### config.mk
export PLATFORM = ihp-sg13g2
export DESIGN_NAME = lzrw1_decompressor_flat
export DESIGN_NICKNAME = d
export VERILOG_FILES = /design/src/rtl/lzrw1_decompressor_if.sv /design/src/rtl/lzrw1_decompressor.sv /design/src/flat_wrapper.sv
export SDC_FILE = /design/constraint.sdc
export NUM_CORES = 2
export LEC_CHECK = 0
export BUFFER_PORTS_ARGS = -buffer_cell sg13g2_buf_2
export CORE_ASPECT_RATIO = 0.8
export CORE_MARGIN = 20
export CORE_UTILIZATION = 63
export DETAILED_ROUTE_END_ITERATION = 8
export PLACE_DENSITY = 0.83
export SLEW_MARGIN = 20
export SYNTH_ARGS = -nofsm -noshare
export SYNTH_HDL_FRONTEND = slang
export SYNTH_SLANG_ARGS = --single-unit
export TNS_END_PERCENT = 30
### constraint.sdc
create_clock -name clock -period 2.6 [get_ports clock]
set_input_delay 0.52 -clock clock [delete_from_list [all_inputs] [get_ports clock]]
set_output_delay 0.52 -clock clock [all_outputs]
set_load 0.005 [all_outputs]
### src/rtl/lzrw1_decompressor_if.sv
// lzrw1_decompressor_if: compressed-item handshake and reconstructed-byte output of the LZRW1 decompressor
interface lzrw1_decompressor_if;
  logic [15:0] data_in;
  logic control_word_in;
  logic data_in_valid;
  logic [7:0] decompressed_byte;
  logic out_valid;
  logic decompressor_busy;
  modport master(output data_in, control_word_in, data_in_valid,
                 input decompressed_byte, out_valid, decompressor_busy);
  modport slave(input data_in, control_word_in, data_in_valid,
                output decompressed_byte, out_valid, decompressor_busy);
endinterface

### src/rtl/lzrw1_decompressor.sv
// lzrw1_decompressor: streaming LZRW1 decoder, one literal or copy item in, one byte per cycle out
module lzrw1_decompressor #(
  parameter int HISTORY_SIZE = 256
) (
  input logic clock,
  input logic reset,
  lzrw1_decompressor_if.slave bus
);
  localparam int AW = $clog2(HISTORY_SIZE);
  typedef enum logic {IDLE, EMIT} state_t;
  state_t state_q, state_d;
  logic [11:0] off_q, off_d;
  logic cw_q, cw_d;
  logic [4:0] cnt_q, cnt_d;
  logic [AW-1:0] wp_q, wp_d;
  logic [7:0] byte_q, byte_d;
  logic ov_q, ov_d;
  logic we;
  logic [7:0] emit_b;
  logic [7:0] hist_q [HISTORY_SIZE];
  // a literal's byte shares the low offset field, so only the offset is kept
  assign emit_b = cw_q ? hist_q[wp_q - AW'(off_q)] : off_q[7:0];
  assign bus.decompressed_byte = byte_q;
  assign bus.out_valid = ov_q;
  assign bus.decompressor_busy = state_q == EMIT;
  always_comb begin
    state_d = state_q;
    off_d = off_q;
    cw_d = cw_q;
    cnt_d = cnt_q;
    wp_d = wp_q;
    byte_d = byte_q;
    ov_d = 1'b0;
    we = 1'b0;
    if (state_q == IDLE) begin
      if (bus.data_in_valid) begin
        state_d = EMIT;
        off_d = {bus.data_in[15:12], bus.data_in[7:0]};
        cw_d = bus.control_word_in;
        cnt_d = bus.control_word_in ? {1'b0, bus.data_in[11:8]} + 5'd3 : 5'd1;
      end
    end else begin
      byte_d = emit_b;
      ov_d = 1'b1;
      we = 1'b1;
      wp_d = wp_q + AW'(1);
      cnt_d = cnt_q - 5'd1;
      state_d = cnt_q == 5'd1 ? IDLE : EMIT;
    end
  end
  always_ff @(posedge clock or negedge reset) begin
    if (!reset) begin
      state_q <= IDLE;
      off_q <= '0;
      cw_q <= 1'b0;
      cnt_q <= '0;
      wp_q <= '0;
      byte_q <= '0;
      ov_q <= 1'b0;
    end else begin
      state_q <= state_d;
      off_q <= off_d;
      cw_q <= cw_d;
      cnt_q <= cnt_d;
      wp_q <= wp_d;
      byte_q <= byte_d;
      ov_q <= ov_d;
    end
  end
  always_ff @(posedge clock) begin
    if (we) hist_q[wp_q] <= emit_b;
  end
endmodule

### src/flat_wrapper.sv
// flat-port wrapper written by rule: the top's interface ports become plain ports
module lzrw1_decompressor_flat 
#(
  parameter int HISTORY_SIZE = 256
)
  (clock, reset, bus_data_in, bus_control_word_in, bus_data_in_valid, bus_decompressed_byte, bus_out_valid, bus_decompressor_busy);
  lzrw1_decompressor_if bus_i ();
  input logic clock;
  input logic reset;
  input wire logic [$bits(bus_i.data_in)-1:0] bus_data_in;
  input wire logic [$bits(bus_i.control_word_in)-1:0] bus_control_word_in;
  input wire logic [$bits(bus_i.data_in_valid)-1:0] bus_data_in_valid;
  output wire logic [$bits(bus_i.decompressed_byte)-1:0] bus_decompressed_byte;
  output wire logic [$bits(bus_i.out_valid)-1:0] bus_out_valid;
  output wire logic [$bits(bus_i.decompressor_busy)-1:0] bus_decompressor_busy;
  assign bus_i.data_in = bus_data_in;
  assign bus_i.control_word_in = bus_control_word_in;
  assign bus_i.data_in_valid = bus_data_in_valid;
  assign bus_decompressed_byte = bus_i.decompressed_byte;
  assign bus_out_valid = bus_i.out_valid;
  assign bus_decompressor_busy = bus_i.decompressor_busy;
  lzrw1_decompressor #(.HISTORY_SIZE(HISTORY_SIZE)) u_core (.clock(clock), .reset(reset), .bus(bus_i));
endmodule
# Word-level counts from Yosys, hierarchy flattened
# Memories as Yosys holds them, arrays and structs flattened.
# Cells that the tools add are included.
dict set report word_totals {
  romBits 0
  inputBits 20
  reg_bits 32
  memories 1
  latchBits 0
  output_inout_bits 10
  ramBits 2048
  wordCells 26
}
# memory depth word_bits read_ports rd_clocked_by_memory_dff wr line_no
set mem_list {}
lappend mem_list {u_core.hist_q 256 8 1 0 1 lzrw1_decompressor.sv:20} ;# logic [7:0] hist_q [HISTORY_SIZE];
dict set report op_classes {
  n_mux 10
  n_eq_ne 1
  add_sub_neg 4
  reduce_logical 2
  n_div 0
  bitwise 1
  order_cmp 0
  shifts 0
  mul 0
}
# op n
set op_table {}
lappend op_table {{5-bit 2-to-1 mux} 3}
lappend op_table {{8-bit by 1-bit adder with 8-bit output, second input constant} 1}
lappend op_table {{8-bit 2-to-1 mux} 1}
lappend op_table {{8-bit subtractor} 1}
lappend op_table {{1-bit 2-to-1 mux} 6}
lappend op_table {{4-bit by 2-bit adder with 5-bit output, second input constant} 1}
lappend op_table {{5-bit by 1-bit equality test with 1-bit output, second input constant} 1}
lappend op_table {{5-bit by 1-bit subtractor with 5-bit output, second input constant} 1}
lappend op_table {{2-bit AND reduction} 1}
lappend op_table {{2-bit nonzero test} 1}
lappend op_table {{1-bit NOT} 1}

# Depth between registers and ports, before layout
dict set report depth {
  ltp_word 4
  ltp_mapped 19
  ltp_nobuf 10
}

# Worst setup path before layout
# Ideal clock, no wire load.
dict set report synth_timing {
  kind {flip-flop to flip-flop}
  start {reg u_core.wp_q[0]}
  end {mem u_core.hist_q[117][7]}
  path_buffers 7
  arrival_time_ps 2108
  slack_ps 361
  setup_ps 132
  stages_incl_launch_ff 17
  path_cell_list {dfrbpq_1 > buf_8 > nand2b_1 > buf_8 > nand2_1 > buf_2 > buf_1 > mux4_1 > a22oi_1 > nand3_1 > and4_1 > mux2_1 > a221oi_1 > buf_8 > buf_16 > buf_16 > a21oi_2}
}
dict set report synth_between {
  elab_chain_cells 3
}
# item line_no
set synth_lines {}
lappend synth_lines {{start, declared} lzrw1_decompressor.sv:15} ;# logic [AW-1:0] wp_q, wp_d;
lappend synth_lines {{start signal, assigned} lzrw1_decompressor.sv:65} ;# wp_q <= wp_d;
lappend synth_lines {{8-bit subtractor} lzrw1_decompressor.sv:22} ;# assign emit_b = cw_q ? hist_q[wp_q - AW'(off_q)] : off_q[7:0];
lappend synth_lines {{memory 256 x 8 bit} -}
lappend synth_lines {{8-bit 2-to-1 mux} lzrw1_decompressor.sv:22}
lappend synth_lines {{end, declared} lzrw1_decompressor.sv:20}
# Parallel ways exist; a longest one is shown, timed or not.

# Final worst setup path
dict set report layout_timing {
  start {reg u_core.off_q[0]}
  end {mem u_core.hist_q[188][7]}
}
dict set report layout_between {
  elab_chain_cells 3
}
# item line_no
set layout_lines {}
lappend layout_lines {{start, declared} lzrw1_decompressor.sv:12} ;# logic [11:0] off_q, off_d;
lappend layout_lines {{start signal, assigned} lzrw1_decompressor.sv:54} ;# off_q <= '0;
lappend layout_lines {{start signal, assigned} lzrw1_decompressor.sv:62} ;# off_q <= off_d;
lappend layout_lines {{8-bit subtractor} lzrw1_decompressor.sv:22}
lappend layout_lines {{memory 256 x 8 bit} -}
lappend layout_lines {{8-bit 2-to-1 mux} lzrw1_decompressor.sv:22}
# Every way passes these cells.

==> reports/summary.txt <==
TritonRoute pass-1 iters - 5
TAP cells - 0
Top_reg_cell synth - dfrbpq_1
FILL cells - 10200
Max incr delay on CP - 0.50 ns
DR iter-0 viols - 6413
Worst slew pin tran - 0.563 ns
R2R Path Start - u_core.off_q[0]$_DFFE_PN0P_
Outcome - complete, but fails checks
CTS root buffer - buf_16
Crit end category - flip-flop
Syn Area/Cell - 22.0 um^2
Path depth of the worst reg2reg path - 19
Worst-path cell chain - nor2b_2 > o21ai_1 > buf_2 > buf_1 > a221oi_1 > nor3_2 > xor2_1 > buf_8 > buf_2 > buf_8 > nand3_1 > a221oi_1 > buf_4 > a221oi_1 > buf_2 > buf_8 > buf_16 > buf_1 > a21oi_2
Die height - 535 um
Wire per inst - 37.4 um
Hold_buf cts - 0
Nets - 12000
Min-Delay Endpoint - u_core.off_q[1]$_DFFE_PN0P_
Post-synth top area share - 52.8%
Final ANT Viol Nets - 0
Total Routing Usage GR - 15.2%
Reg-to-reg setup timing slack - -0.65 ns
Post-synthesis sequential area ratio - 52.8%
Max-fanout violation count - 1
Distinct cells, synth - 35
Post-Synthesis Cells - 8785
Max_cap viols - 0
Final hold vios - 0
CP Class - reg2reg
Crit path required time - 2.93 ns
CTS clk-pin slew, worst paths - 0.03 ns
Finish-stage setup viols - 2056
Largest net degree at the start of global routing - 17
CTS tree - built
Routed WL - 451000 um
Yosys top cell by area - dfrbpq_1
Row count - 130
Die area - 353000 um^2
Critical Path Stages - 19
Post-route DRC - 0
Routability cong. - 0.533
Final min period - 3.25 ns
Antenna violations before repair - 1
FF-to-FF End - u_core.hist_q[188][7]$_DFFE_PP_
Vias in the first global route - 79400
# H-tree levels - 6
Dominant cells by area after synthesis - dfrbpq_1 (53%), a21oi_2 (14%), mux4_1 (9.8%), nor2_1 (8.9%), buf_16 (5.4%)
Slew headroom - 77.5%
Crit start category - flip-flop
CP delay by family, top - buffers and inverters
Slowest CP cell - a221oi_1
Grt ovf - 0
Vias/cell - 6.75
Dpl hpwl - 300000 um
Failing checks - fanout limit, setup timing
WHS Path Cells - 3
Yosys warning total - 1
Clock buffer depth - 4
Core ar. - 304000 um^2
DIE WIDTH - 659 um
Worst path bufs/invs - 10
Highest net fanout along the worst path - 8
Synth Cell Area - 193000 um^2
Layout Skew - 0.0334 ns
Top Ports - 30
Area Growth Syn to Fin - 20.7%
Crit path DAT - 3.59 ns
Max Fclk - 0.307 GHz
Slew Viols, Final - 0
Port-buffer cells - 25
Initial Util - 63.5%
Worst-Skew Late Latency - 0.47 ns
Share of layout cells above drive strength 1 - 28.1%
Setup_tns - -1065.08 ns
First-pass GRT wire length - 636000 um
Cts bufs inserted - 341
Routed vias - 81300
Worst hold path class - in2reg
Worst Slack Setup Final - -0.655 ns
Fin crit share - 125%
Hold Startpoint - bus_data_in[1]
Antenna fix cells - 0
Synth Register Bits - 2080
RSZ-0062 raised after global routing - true
CTS sink count - 2080
==> synthesized netlist by cell type, types with 19 or more instances <==
library cell and instances:
nor2_1 2375, dfrbpq_1 2080, a21oi_2 1920, buf_1 600
mux4_1 496, a22oi_1 262, buf_16 230, nand3_1 173
a21oi_1 142, buf_2 112, buf_8 73, buf_4 68
nand2_1 46, nand4_1 31, mux2_1 29, a221oi_1 19
==> state kept, by name (all words and copies together) (netlist names) <==
| register | count |
|---|---|
| u_core.bus.decompressed_byte | 8 |
| u_core.bus.decompressor_busy | 1 |
| u_core.bus.out_valid | 1 |
| u_core.cnt_q | 5 |
| u_core.cw_q | 1 |
| u_core.hist_q | 2048 |
| u_core.off_q | 8 |
| u_core.wp_q | 8 |
==> cells by family (layout without fill, tap and decap cells) <==
| group | Yosys count | count (layout) | share of synthesized area, % |
|---|---|---|---|
| simple gates | 2707 | 2707 | 10.5 |
| compound gates | 2358 | 2358 | 16.8 |
| flops | 2080 | 2080 | 52.8 |
| buf+inv | 1092 | 2299 | 9.62 |
| mux | 525 | 525 | 10.1 |
| xor+xnor | 22 | 22 | 0.165 |
| other cells | 1 | 2048 | 0.00376 |
==> layout by cell type, fill, tap and decap left out, types with 12 or more instances in the layout <==
cell,n
buf_2,368
buf_1,881
a221oi_1,19
a22oi_1,262
or2_1,14
buf_8,350
mux2_1,28
nor2_1,2374
xnor2_1,17
and4_1,12
buf_4,194
a21oi_2,1950
dfrbpq_1,2077
mux4_1,496
o21ai_1,12
nand2_1,42
nand3_1,173
buf_16,497
nand4_1,31
nor3_1,17
a21oi_1,112
tiehi,2048
==> what timing repair did <==
item | in CTS | in global routing
endpoints found under the setup margin | 2056 | 2056
gates cloned | 0 | 0
setup buffers | 50 | 54
pin swaps | 79 | 33
resized for setup | 191 | 171
==> worst max-delay path by stage <==
stage / slack [ns] / end / start
CTS: -0.41 / u_core.hist_q[141][1]$_DFFE_PP_ / u_core.off_q[1]$_DFFE_PN0P_
global placement: -0.63 / u_core.hist_q[56][7]$_DFFE_PP_ / u_core.wp_q[0]$_DFFE_PN0P_
floorplan: 0.36 / u_core.hist_q[117][7]$_DFFE_PP_ / u_core.wp_q[0]$_DFFE_PN0P_
detailed placement: -0.80 / u_core.hist_q[126][7]$_DFFE_PP_ / u_core.wp_q[0]$_DFFE_PN0P_
finish: -0.65 / u_core.hist_q[188][7]$_DFFE_PP_ / u_core.off_q[0]$_DFFE_PN0P_
global route: -0.78 / u_core.hist_q[109][5]$_DFFE_PP_ / u_core.off_q[0]$_DFFE_PN0P_
==> layout make-up <==
type	instances	area, um^2	share of cell area [%]
inverter	9	49.0	0.0210
clock buffer	353	16000	6.87
timing repair buffer	1937	27300	11.7
sequential	2080	102000	43.8
tie	2048	14900	6.38
multi-input combinational	5612	72700	31.2
==> metal layers <==
metal   GRT usage [%]  routed length [um]
Metal2           37.4              224000
Metal3           22.8              182000
Metal4           1.95               43000
Metal5         0.0351                1100
==> tightest hold or removal path, stage by stage <==
cell	delay (ns)
buf_2	0.09
nand2_1	0.04
o21ai_1	0.04
==> per-stage QoR <==
| stage | worst slack, ns | hold slack, ns | util, % | cells | instance area (um^2) |
|---|---|---|---|---|---|
| detailed placement | -0.805 | 0.289 | 70.0 | 11600 | 213000 |
| finish | -0.655 | 0.267 | 76.7 | 12000 | 233000 |
| global placement | -0.630 | 0.285 | 70.0 | 11600 | 213000 |
| floorplan | 0.361 | 0.208 | - | 10800 | 208000 |
| global route | -0.785 | 0.0997 | 76.7 | 12000 | 233000 |
| CTS | -0.411 | 0.102 | 76.0 | 12000 | 231000 |
Power is left out: the tool's default activity adds up to more than one toggle a clock period on the data nets, which glitch-free logic cannot reach.
